File: src/rtl/counter_monitor.sv
// counter_monitor
// Passive checker and decoder for a 3-bit dual-mode (binary / Gray) counter.
// It samples count and mode every clock, predicts the legal successor,
// locks after LOCK_LEN consecutive good transitions and then flags any
// deviation with a one-cycle mismatch pulse and a saturating error count.
// Gray-mode samples are decoded back to binary on the value output.

module counter_monitor #(
    parameter int LOCK_LEN = 3,   // good transitions needed to lock, 1..7
    parameter int ERR_W    = 8    // width of the saturating error counter
) (
    input  logic             clk,
    input  logic             reset,
    input  logic             mode,
    input  logic [2:0]       count,
    input  logic             clr_err,
    output logic             locked,
    output logic             mismatch,
    output logic [ERR_W-1:0] err_count,
    output logic [2:0]       expected,
    output logic [2:0]       value
);

    typedef enum logic [1:0] {
        IDLE    = 2'd0,
        ACQUIRE = 2'd1,
        LOCKED  = 2'd2
    } state_t;

    // run is only 3 bits wide, so the lock target is taken modulo 8.
    localparam logic [2:0]       LOCK_TARGET = 3'(LOCK_LEN);
    localparam logic [ERR_W-1:0] ERR_MAX     = {ERR_W{1'b1}};

    // Next code in the Gray-up sequence 000,001,011,010,110,111,101,100.
    function automatic logic [2:0] gray_succ(input logic [2:0] g);
        logic [2:0] n;
        case (g)
            3'b000:  n = 3'b001;
            3'b001:  n = 3'b011;
            3'b011:  n = 3'b010;
            3'b010:  n = 3'b110;
            3'b110:  n = 3'b111;
            3'b111:  n = 3'b101;
            3'b101:  n = 3'b100;
            default: n = 3'b000;   // 3'b100 wraps to 000
        endcase
        return n;
    endfunction

    // Legal successor of a sample taken under a given mode.
    function automatic logic [2:0] succ(input logic [2:0] c, input logic m);
        return m ? gray_succ(c) : c + 3'd1;
    endfunction

    state_t           state_reg;
    logic [2:0]       last_count_reg;
    logic             last_mode_reg;
    logic [2:0]       run_reg;
    logic             locked_reg;
    logic             mismatch_reg;
    logic [ERR_W-1:0] err_count_reg;
    logic [2:0]       value_reg;

    logic [2:0]       count_bin;
    logic [2:0]       value_next;
    logic [2:0]       run_inc;
    logic [ERR_W-1:0] err_inc;
    logic             good;

    // Gray to binary: each binary bit is the XOR of all Gray bits at or above it.
    genvar gi;
    generate
        for (gi = 0; gi < 3; gi++) begin : g_decode
            assign count_bin[gi] = ^count[2:gi];
        end
    endgenerate

    // The prediction uses the previously sampled mode: the counter derives its
    // next state from the mode seen at the same edge, so a mode change is
    // always legal and only affects the following transition.
    assign expected   = succ(last_count_reg, last_mode_reg);
    assign good       = (count == expected);
    assign value_next = mode ? count_bin : count;
    assign run_inc    = run_reg + 3'd1;
    assign err_inc    = (err_count_reg == ERR_MAX) ? ERR_MAX : err_count_reg + 1'b1;

    // Sampling registers, lock FSM, mismatch pulse and saturating error count.
    always_ff @(posedge clk) begin
        if (reset) begin
            state_reg      <= IDLE;
            last_count_reg <= 3'b000;
            last_mode_reg  <= 1'b0;
            run_reg        <= 3'd0;
            locked_reg     <= 1'b0;
            mismatch_reg   <= 1'b0;
            err_count_reg  <= '0;
            value_reg      <= 3'b000;
        end else begin
            last_count_reg <= count;
            last_mode_reg  <= mode;
            value_reg      <= value_next;
            mismatch_reg   <= 1'b0;

            case (state_reg)
                IDLE: begin
                    // First sample after reset has no predecessor to check.
                    state_reg  <= ACQUIRE;
                    run_reg    <= 3'd0;
                    locked_reg <= 1'b0;
                end
                ACQUIRE: begin
                    // Errors while acquiring only restart the run; no pulse.
                    if (good) begin
                        if (run_inc == LOCK_TARGET) begin
                            state_reg  <= LOCKED;
                            run_reg    <= 3'd0;
                            locked_reg <= 1'b1;
                        end else begin
                            run_reg <= run_inc;
                        end
                    end else begin
                        run_reg <= 3'd0;
                    end
                end
                LOCKED: begin
                    if (!good) begin
                        mismatch_reg  <= 1'b1;
                        err_count_reg <= err_inc;
                        state_reg     <= ACQUIRE;
                        run_reg       <= 3'd0;
                        locked_reg    <= 1'b0;
                    end
                end
                default: begin
                    state_reg  <= IDLE;
                    run_reg    <= 3'd0;
                    locked_reg <= 1'b0;
                end
            endcase

            // A clear wins over a simultaneous increment.
            if (clr_err) begin
                err_count_reg <= '0;
            end
        end
    end

    assign locked    = locked_reg;
    assign mismatch  = mismatch_reg;
    assign err_count = err_count_reg;
    assign value     = value_reg;

endmodule

File: config.mk
export PLATFORM = ihp-sg13g2
export DESIGN_NAME = counter_monitor
export DESIGN_NICKNAME = d
export VERILOG_FILES = /design/src/rtl/counter_monitor.sv
export SDC_FILE = /design/constraint.sdc
export NUM_CORES = 1
export LEC_CHECK = 0
export ABC_AREA = 1
export BUFFER_PORTS_ARGS = -buffer_cell sg13g2_buf_2
export CORE_MARGIN = 24
export CORE_UTILIZATION = 54
export DETAILED_ROUTE_END_ITERATION = 8
export HOLD_SLACK_MARGIN = 0.03
export PLACE_DENSITY = 0.85
export SLEW_MARGIN = 10
export SYNTH_ARGS = -nofsm -noshare
export SYNTH_HDL_FRONTEND = slang
export SYNTH_SLANG_ARGS = --single-unit
File: constraint.sdc
create_clock -name clk -period 1.2 [get_ports clk]
set_input_delay 0.18 -clock clk [delete_from_list [all_inputs] [get_ports clk]]
set_output_delay 0.18 -clock clk [all_outputs]
set_load 0.02 [all_outputs]
-- Yosys cells after proc, flatten, opt, wreduce, memory -nomap -nowiden
Index checks and enable logic that the tools add are counted.
- logic and storage cells: 52
- memory bits (read-only): 0
- memories: 0
- latch bits: 0
- bits of input ports: 7
- bits in writable memories: 0
- flip-flop bits (word level): 22
- equal/unequal tests: 14
- add/sub/neg operators: 3
- shifts and indexed selects: 0
- div/mod/pow operators: 0
- multiplexer cells: 17
- reductions and logical operators: 8
- bitwise gates (word level): 2
- multiply operators: 0
- $lt $le $gt $ge: 0
- operators with widths (operator ; number):
    case mux 3 bit (7 select lines) ; 1
    2-to-1 mux 3 bit ; 4
    == test 3 x 2 -> 1 bit (second input constant) ; 3
    == test 3 bit (second input constant) ; 3
    adder 8 x 1 -> 8 bit (second input constant) ; 1
    == test 8 bit (second input constant) ; 1
    2-to-1 mux 2 bit ; 4
    2-to-1 mux 8 bit ; 1
    adder 3 x 1 -> 3 bit (second input constant) ; 2
    != test 2 bit (second input constant) ; 3
    case mux 2 bit (3 select lines) ; 1
    case mux 3 bit (2 select lines) ; 1
    2-to-1 mux 1 bit ; 4
    OR reduction 2 bit ; 2
    == test 3 x 1 -> 1 bit (second input constant) ; 1
    == test 3 bit ; 1
    zero test 3 bit ; 1
    AND reduction 3 bit ; 1
    XOR reduction 3 bit ; 1
    == test 2 x 1 -> 1 bit (second input constant) ; 1
    == test 2 bit (second input constant) ; 1
    zero test 2 bit ; 1
    NOT 1 bit ; 2
    case mux 1 bit (2 select lines) ; 1
    other kinds (2) ; 2

-- Logic depth before layout (Yosys ltp)
Gate-level depths: netlist of the first run.
- word-level depth: 6
- depth in mapped cells: 11
- mapped depth without buffers: 11

-- Worst setup path before layout of the first run
Ideal clock, no wire load.
- path kind: register to register
- from: register err_count_reg[0], in the netlist err_count[0]
- to: register err_count_reg[0], in the netlist err_count[0]
- buffers on the path: 0
- arrival time: 1.053 ns
- stages on the path, launching flop included: 9
- required time: 1.075 ns
- slack: 0.022 ns
- clock period less this slack: 1.178 ns
- cell sequence: dfrbpq_1 > nand3_1 > nor2_2 > nand3_1 > nor2_2 > nand2_2 > nand2_1 > nand3_1 > a21oi_1
- longest elaborated chain between the ends: 2
- elaborated cells on any way between the ends: 3
- those cells by class: add/sub (1); eq/ne (1); mux (1)
- RTL lines (what ; RTL line ; source):
    start, declared ; 61 ; logic [ERR_W-1:0] err_count_reg;
    start signal, assigned ; 128 ; err_count_reg <= err_inc;
    adder 8 x 1 -> 8 bit / == test 8 bit (equally long branches) ; 85 ; assign err_inc = (err_count_reg == ERR_MAX) ? ERR_MAX : err_count_reg + 1'b1;
    2-to-1 mux 8 bit * ; 85 ;
Every way passes the cells marked *; elsewhere a longest branch is shown, timed or not.
A chain may end at the register's enable or synchronous reset.

-- Worst setup path after layout of the first run
Ends and elaborated chain as after synthesis.

==> results of run 1 <==
==> critical path, cell delays in order, from the launching register on <==
cell	delay, ns
dfrbpq_1	0.19
nand3_1	0.17
nor2_2	0.14
nand3_1	0.13
nor2_2	0.10
nand2_2	0.11
buf_1	0.11
nand2_2	0.03
nand3_1	0.07
a21oi_1	0.07
==> timing repair <==
action                     CTS  global route
pin swaps                    0            18
setup endpoints to repair    8            12
gates cloned                 0             0
gates resized for setup      3             9
setup buffers                1            10
==> kinds of logic after synthesis <==
family | after synthesis | synth area share (%)
simple gates | 85 | 33.68
buf+inv | 19 | 6.959
compound gates | 16 | 7.126
flops | 20 | 46.39
other cells | 1 | 0.3437
xor+xnor | 8 | 5.499
==> worst max-delay path by stage <==
stage                            startpoint                        end  slack [ns]
4_1_cts        last_count_reg[0]$_SDFF_PP0_  err_count[7]$_SDFFE_PP0P_      0.0002
2_1_floorplan     err_count[0]$_SDFFE_PP0P_  err_count[0]$_SDFFE_PP0P_        0.02
6_report          err_count[0]$_SDFFE_PP0P_  err_count[0]$_SDFFE_PP0P_       -0.04
3_3_place_gp   last_count_reg[0]$_SDFF_PP0_  err_count[2]$_SDFFE_PP0P_        0.07
3_5_place_dp   last_count_reg[0]$_SDFF_PP0_  err_count[2]$_SDFFE_PP0P_       -0.03
5_1_grt           err_count[1]$_SDFFE_PP0P_  err_count[0]$_SDFFE_PP0P_       -0.12
==> routing by layer <==
layer | vias to the layer above | wire [µm]
Metal4 | 0 | 321
Metal1 | 604 | -
Metal3 | 63 | 1627
Metal2 | 532 | 2373
Metal5 | - | 0
==> metrics by stage <==
stage	hold WS (ns)	TNS, ns
final	0.1363	-0.03792
after global routing	0.1154	-0.7355
after CTS	0.1238	0
after detailed placement	0.3100	-0.09195
after global placement	0.2998	0
after floorplan	0.2721	0
==> synth_stat cells <==
cell      instances
nand2_2           4
nand4_1           1
dfrbpq_1         20
nor4_1            1
nand2b_1          5
xnor2_1           6
a21oi_1          13
inv_2             1
tiehi             1
nor2_1            8
xor2_1            2
buf_1             3
a22oi_1           3
or2_2             1
buf_8             2
inv_1            13
nand2_1          35
nand3_1          20
nor3_1            3
nor2b_1           3
nor2_2            3
or2_1             1
==> final cells by class <==
class / instances / area, µm² / area share, %
tie: 20 / 145.2 / 5.442
sequential: 20 / 985.2 / 36.94
inverter: 14 / 78.02 / 2.925
multi-input combinational: 109 / 1003 / 37.62
clock buffer: 5 / 45.36 / 1.701
timing repair buffer: 46 / 410.1 / 15.37
==> power groups by stage <==
stage / sequential [W] / clock, W / combinational [W]
floorplan: 0.000935 / 0 / 0.0000739
global placement: 0.000933 / 0 / 0.000106
detailed placement: 0.000933 / 0 / 0.000111
CTS: 0.000919 / 0.000232 / 0.000113
global route: 0.000918 / 0.000259 / 0.000139
finish: 0.000920 / 0.000227 / 0.000126
==> flow_summary.json, run 1 <==
{
  "syn-instance-count": 149,
  "crit_fanout": 7,
  "diodes": 0,
  "power_w": 0.001272,
  "use_metal3_pct": 6.331,
  "status": "complete, but fails checks",
  "syn_avg_cell_area_um2": 14.17,
  "hold_start": "reset",
  "start_util_pct": 59.69,
  "wire_per_inst_um": 20.20,
  "synth_area_um2": 2112,
  "drt_first_pass_iters": 4,
  "cts_tree": "done",
  "grt_setup_unrepaired": "yes",
  "min_path_cells": 2,
  "via_per_inst": 5.603,
  "worst_slack_ns": -0.03506,
  "placed_cell_area_um2": 2491,
  "dp_hpwl_um": 3307,
  "routed_wl_um": 4323,
  "clock_latency_ns": 0.19,
  "crit_type": "flop to flop",
  "cp.required_ns": 1.26,
  "hold_end": "last_count_reg[2]$_SDFF_PP0_",
  "vias": 1199,
  "io_buffers": 22,
  "p_leak_nw": 67.58,
  "mostFrequentLayoutCell": "nand2_1",
  "drc": 0,
  "area_growth_pct": 26.29,
  "slew_headroom_pct": 90.19,
  "grt_usage_pct": 4.820,
  "layout_common_cells": "32 x nand2_1, 29 x buf_2, 20 x nand3_1, 20 x tiehi, 20 x buf_1",
  "cts_buffers": 5,
  "nFillCells": 169,
  "grt_overflow": 0,
  "cts_htree_levels": 2,
  "p_per_area_nw_per_um2": 477.0,
  "clockBufferDepth": 2,
  "finalCriticalPeriod_ns": 1.235,
  "yosysTopAreaCell": "dfrbpq_1",
  "grt_pass1_wl_um": 6552,
  "first_iter_violations": 119,
  "swShare_pct": 17.90,
  "worst_pin_slew_ns": 0.2459,
  "tap-cell-count": 0,
  "largest_register_ffs": 8,
  "ys_types": 22,
  "violations": "negative setup slack",
  "grt_pass1_vias": 1089,
  "synth_warnings": 1,
  "place_ws_ns": -0.02993,
  "clkPwrFrac_pct": 17.8,
  "metal2_usage_pct": 13.25,
  "fp.dieW_um": 110.5,
  "timing.fmax_ghz": 0.8097,
  "globalRoutemetal4Util_pct": 0.6144,
  "period_share_pct": 102.9,
  "core_um2": 3538,
  "design_area_um2": 2667,
  "clock_sinks": 20,
  "hold_class": "primary input to flop",
  "fin_skew_ns": 0.008931,
  "peakVddDrop_mv": 7.493,
  "power_frac_seq_pct": 72.3,
  "ant_nets": 0,
  "worst-r2r-cell-count": 9,
  "stdcell_count": 214,
  "ys_seq_area_share_pct": 46.39,
  "grt_busiest_layer": "Metal2",
  "setup_viol": 2,
  "synth_top_cells_by_area": "dfrbpq_1 46%, nand2_1 12%, nand3_1 8.6%",
  "finalHoldViolCount": 0,
  "cts_hold_buf": 0,
  "grt_start_max_net_pins": 9,
  "p_int_w": 0.001045,
  "ioPinCount": 23,
  "post-route-util_pct": 75.38,
  "maxCapViolations": 0,
  "ff2ff_setup_slack_ns": -0.04,
  "cp-end-kind": "flop",
  "crit_path_start_kind": "flop",
  "num_rows": 15,
  "drv_slew": 0,
  "gp_congestion": 0.5022,
  "antenna_found_initial": 0,
  "dieHeight_um": 110.5,
  "die_area_um2": 12220,
  "cp.arrival_ns": 1.30,
  "placedCellCount": 198,
  "cts.clk_slew.worst_paths_ns": 0.06,
  "cts_root_buffer": "buf_2",
  "r2r_end": "err_count[0]$_SDFFE_PP0P_",
  "reg2reg_from": "err_count[0]$_SDFFE_PP0P_",
  "synth_top_area_share_pct": 46.39,
  "drive_above_1_share_pct": 22.43,
  "p_switching_w": 0.0002277,
  "final_nets": 223,
  "power_frac_comb_pct": 9.9,
  "drv_fanout": 0,
  "synth_seq_cells": 20
}
No activity file was read; power rests on OpenSTA's default activity.
==> run 2, diff against run 1 <==
clock period = 1.4 ns   (was 1.2 ns; I/O delays follow)
==> run 2 against run 1 <==
Compared with the run above: the run now ends clean; via count shrank 10%; clock power shrank 19%; sequential power shrank 14%; register-to-register slack gained 0.13 ns; design area shrank 5.9%; critical path depth is the same; die area is the same; non-clock buffer count shrank 15; utilization shrank 4.4 points; flip-flop and latch count is the same; combinational power shrank 24%; fmax shrank 5.3%; largest cell class is now sequential cells; highest routed layer unchanged.
==> flow_summary.json, run 2 (synthesis results as in run 1) <==
{
  "cts_tree": "done",
  "finalHoldViolCount": 0,
  "ant_nets": 0,
  "fp.dieW_um": 110.5,
  "maxCapViolations": 0,
  "drive_above_1_share_pct": 21.61,
  "slew_headroom_pct": 89.88,
  "cp-end-kind": "flop",
  "core_um2": 3538,
  "power_w": 0.001070,
  "cp.required_ns": 1.46,
  "clockBufferDepth": 2,
  "holdWs_ns": 0.1734,
  "finalCriticalPeriod_ns": 1.304,
  "power_frac_seq_pct": 73.7,
  "routed_wl_um": 3789,
  "gp_congestion": 0.5104,
  "worst-r2r-cell-count": 9,
  "grt_overflow": 0,
  "fin_skew_ns": 0.01033,
  "largest_register_ffs": 8,
  "drt_first_pass_iters": 4,
  "crit_fanout": 6,
  "drv_fanout": 0,
  "dieHeight_um": 110.5,
  "p_per_area_nw_per_um2": 426.0,
  "grt_pass1_wl_um": 6012,
  "cts_root_buffer": "buf_2",
  "grt_start_max_net_pins": 9,
  "drc": 0,
  "hold_class": "primary input to flop",
  "clock_sinks": 20,
  "mostFrequentLayoutCell": "nand2_1",
  "setup_tns_ns": 0,
  "clock_latency_ns": 0.19,
  "ioPinCount": 23,
  "clkPwrFrac_pct": 17.3,
  "p_leak_nw": 74.44,
  "cts_htree_levels": 2,
  "dp_hpwl_um": 3074,
  "layout_common_cells": "34 x nand2_1, 29 x buf_2, 20 x nand3_1, 20 x tiehi, 17 x dfrbpq_1",
  "worst_pin_slew_ns": 0.2537,
  "status": "finished, final reports clean",
  "grt_pass1_vias": 994,
  "power_frac_comb_pct": 8.9,
  "start_util_pct": 59.69,
  "placedCellCount": 189,
  "cts.clk_slew.worst_paths_ns": 0.05,
  "final_nets": 208,
  "setup_viol": 0,
  "drv_slew": 0,
  "wire_per_inst_um": 19.04,
  "timing.fmax_ghz": 0.7669,
  "num_rows": 15,
  "min_path_cells": 2,
  "grt_usage_pct": 4.461,
  "via_per_inst": 5.407,
  "io_buffers": 22,
  "cts_buffers": 5,
  "first_iter_violations": 68,
  "die_area_um2": 12220,
  "stdcell_count": 199,
  "register_area_um2": 985.2,
  "cp.arrival_ns": 1.36,
  "p_int_w": 0.0008885,
  "swShare_pct": 16.93,
  "antenna_found_initial": 0,
  "area_growth_pct": 18.90,
  "peakVddDrop_mv": 16.93,
  "diodes": 0,
  "period_share_pct": 93.14,
  "place_ws_ns": 0.08938,
  "multi_input_area_um2": 981.6,
  "p_switching_w": 0.0001811,
  "tap-cell-count": 0,
  "worst_slack_ns": 0.09597,
  "crit_type": "flop to flop",
  "nFillCells": 172,
  "vias": 1076,
  "crit_path_start_kind": "flop",
  "grt_setup_unrepaired": "no"
}
==> run 2: what timing repair did <==
| item | in CTS | in global routing |
|---|---|---|
| endpoints found under the setup margin | 0 | 9 |
| hold buffers | 0 | 0 |
| gates resized for setup | 0 | 6 |
| setup buffers | 0 | 5 |
==> run 2: power by group through the flow <==
stage | Clock (W) | Combinational [W] | Sequential (W)
detailed placement | 0 | 0.0000899 | 0.000800
floorplan | 0 | 0.0000634 | 0.000801
finish | 0.000185 | 0.0000957 | 0.000789
global route | 0.000215 | 0.000107 | 0.000787
CTS | 0.000190 | 0.0000903 | 0.000787
global placement | 0 | 0.0000866 | 0.000799
==> run 2: critical path, cell delays in order, from the launching register on <==
cell      delay [ns]
dfrbpq_1        0.24
nand3_1         0.17
nor2_2          0.12
nand3_1         0.17
nor2_2          0.10
nand2_2         0.07
buf_4           0.09
nand2_1         0.03
nand3_1         0.09
a21oi_1         0.09
==> run 2: cell type report <==
| class | count | area share (%) |
|---|---|---|
| Tie cell | 20 | 5.780 |
| Multi-Input combinational cell | 109 | 39.09 |
| Inverter | 14 | 3.107 |
| Timing Repair Buffer | 31 | 10.98 |
| Sequential cell | 20 | 39.23 |
| Clock buffer | 5 | 1.806 |
==> run 2: path summary, 6_finish.rpt <==
kind                                           startpoint                           end  slack, ns
worst max-delay path            err_count[1]$_SDFFE_PP0P_     err_count[0]$_SDFFE_PP0P_        0.1
worst max register to register  err_count[1]$_SDFFE_PP0P_     err_count[0]$_SDFFE_PP0P_        0.1
worst min-delay path                                reset  last_count_reg[2]$_SDFF_PP0_       0.17
worst min register to register  err_count[6]$_SDFFE_PP0P_     err_count[6]$_SDFFE_PP0P_       0.33
==> run 2: metrics by stage <==
stage                     instance area (µm²)  utilization (%)
after floorplan                          2250                -
after global placement                   2410            68.10
after detailed placement                 2410            68.10
after CTS                                2455            69.38
after global routing                     2511            70.97
final                                    2511            70.97
==> run 2: layer usage <==
layer   part of all wire [%]  routed length [µm]  track usage, %
Metal3                    41                1551           6.773
Metal5                     0                   0               0
Metal2                    55                2098           11.64
Metal4                   3.7                 139               0
==> run 3, diff against run 2 <==
CORE_UTILIZATION = 45   (was 54)
PLACE_DENSITY = 0.73   (was 0.85)
clock period = 1.2 ns   (was 1.4 ns; I/O delays follow)
==> run 3 against run 2 <==
Compared with the run above: worst hold slack got worse by 0.029 ns; first-iteration DRC count increased by 38%; largest cell class is now multi-input combinational cells; clock skew decreased by 0.0018 ns; critical path type unchanged; wire length increased by 0.74%.
==> flow_summary.json, run 3 (synthesis results as in run 1) <==
{
  "peakVddDrop_mv": 5.167,
  "num_rows": 17,
  "clock_latency_ns": 0.20,
  "slew_headroom_pct": 88.38,
  "first_iter_violations": 94,
  "dp_hpwl_um": 2948,
  "diodes": 0,
  "p_leak_nw": 120.1,
  "largest_register_ffs": 8,
  "drt_first_pass_iters": 4,
  "cts_hold_buf": 0,
  "tap-cell-count": 0,
  "dieHeight_um": 116.5,
  "p_int_w": 0.001042,
  "antenna_found_initial": 0,
  "crit_type": "flop to flop",
  "drv_fanout": 0,
  "drive_above_1_share_pct": 24.52,
  "timing.fmax_ghz": 0.8513,
  "power_frac_seq_pct": 72.8,
  "grt_pass1_wl_um": 5968,
  "maxCapViolations": 0,
  "worst_pin_slew_ns": 0.2912,
  "routed_wl_um": 3817,
  "fin_skew_ns": 0.008522,
  "cts_htree_levels": 2,
  "clockBufferDepth": 2,
  "cp.arrival_ns": 1.25,
  "cts.clk_slew.worst_paths_ns": 0.06,
  "drv_slew": 0,
  "start_util_pct": 48.22,
  "io_buffers": 22,
  "vias": 1095,
  "cts_buffers": 5,
  "ant_nets": 0,
  "status": "finished, final reports clean",
  "wl_metal2_um": 2100,
  "power_frac_comb_pct": 9.3,
  "area_growth_pct": 24.57,
  "finalCriticalPeriod_ns": 1.175,
  "hold_class": "primary input to flop",
  "grt_pass1_vias": 1039,
  "post-route-util_pct": 60.07,
  "final_nets": 217,
  "fp.dieW_um": 116.5,
  "p_switching_w": 0.0002236,
  "cp.required_ns": 1.27,
  "drc": 0,
  "period_share_pct": 97.89,
  "grt_start_max_net_pins": 9,
  "clock_sinks": 20,
  "nFillCells": 248,
  "cts_root_buffer": "buf_2",
  "wire_per_inst_um": 18.35,
  "swShare_pct": 17.67,
  "layout_common_cells": "32 x nand2_1, 28 x buf_2, 20 x nand3_1, 20 x tiehi",
  "cp-end-kind": "flop",
  "crit_fanout": 4,
  "die_area_um2": 13570,
  "grt_usage_pct": 3.965,
  "power_w": 0.001265,
  "cts_tree": "done",
  "setup_viol": 0,
  "wl_metal3_um": 1604,
  "wl_metal4_um": 111,
  "ioPinCount": 23,
  "crit_path_start_kind": "flop",
  "clkPwrFrac_pct": 17.9,
  "grt_overflow": 0,
  "core_um2": 4380,
  "via_per_inst": 5.264,
  "grt_setup_unrepaired": "yes",
  "mostFrequentLayoutCell": "nand2_1",
  "finalHoldViolCount": 0,
  "p_per_area_nw_per_um2": 481.0,
  "gp_congestion": 0.4819
}
[run 3: power groups by stage]
stage               Combinational (W)  Clock, W  Sequential [W]
floorplan                   0.0000739         0        0.000935
global placement             0.000106         0        0.000933
detailed placement           0.000107         0        0.000934
CTS                          0.000107  0.000238        0.000919
global route                 0.000132  0.000269        0.000920
finish                       0.000118  0.000226        0.000921
[run 3: worst paths after layout]
kind | from | to | slack, ns | cells past startpoint
worst min register to register | err_count[3]$_SDFFE_PP0P_ | err_count[3]$_SDFFE_PP0P_ | 0.32 | 2
worst min-delay path | reset | last_count_reg[0]$_SDFF_PP0_ | 0.14 | 2
worst max register to register | last_count_reg[0]$_SDFF_PP0_ | err_count[1]$_SDFFE_PP0P_ | 0.03 | 11
worst max-delay path | last_count_reg[0]$_SDFF_PP0_ | err_count[1]$_SDFFE_PP0P_ | 0.03 | 11
[run 3: final cells by class]
class	instances	area [µm²]	share of cell area [%]
flip-flops and latches	20	988.8	37.59
tie cells	20	145.2	5.517
repair buffers	40	355.6	13.52
multi-input cells	109	1014	38.55
inverters	14	81.65	3.103
clock buffers	5	45.36	1.724
[run 3: per-layer routing]
metal,vias up,global-route usage (%),part of all wire [%]
Metal5,-,0,0
Metal4,0,0,2.9
Metal3,22,6.527,42
Metal2,479,9.694,55
Metal1,594,-,-
[run 3: worst max-delay path, stage by stage, from the launching register on]
cell      delay [ns]
dfrbpq_2        0.22
inv_4           0.04
nor2_2          0.05
nand2_2         0.04
nand3_1         0.13
xnor2_1         0.14
nor2_2          0.09
nand2_2         0.09
nand2_2         0.05
buf_2           0.09
nand2_1         0.06
a21oi_1         0.06
[run 3: timing repair]
| action | CTS | global route |
|---|---|---|
| gates resized for setup | 2 | 15 |
| setup buffers | 0 | 6 |
| pin swaps | 0 | 10 |
| endpoints found under the setup margin | 6 | 12 |
[run 3: metrics by stage]
| stage | hold WS [ns] | instances | setup WS [ns] | area, µm² | setup TNS (ns) |
|---|---|---|---|---|---|
| after floorplan | 0.2721 | 168 | 0.02164 | 2250 | 0 |
| after global placement | 0.3145 | 197 | 0.03393 | 2471 | 0 |
| after detailed placement | 0.3105 | 197 | -0.002530 | 2471 | -0.002530 |
| after CTS | 0.1425 | 202 | 0.01766 | 2520 | 0 |
| after global routing | 0.1328 | 208 | -0.07072 | 2631 | -0.6055 |
| final | 0.1448 | 208 | 0.02528 | 2631 | 0 |
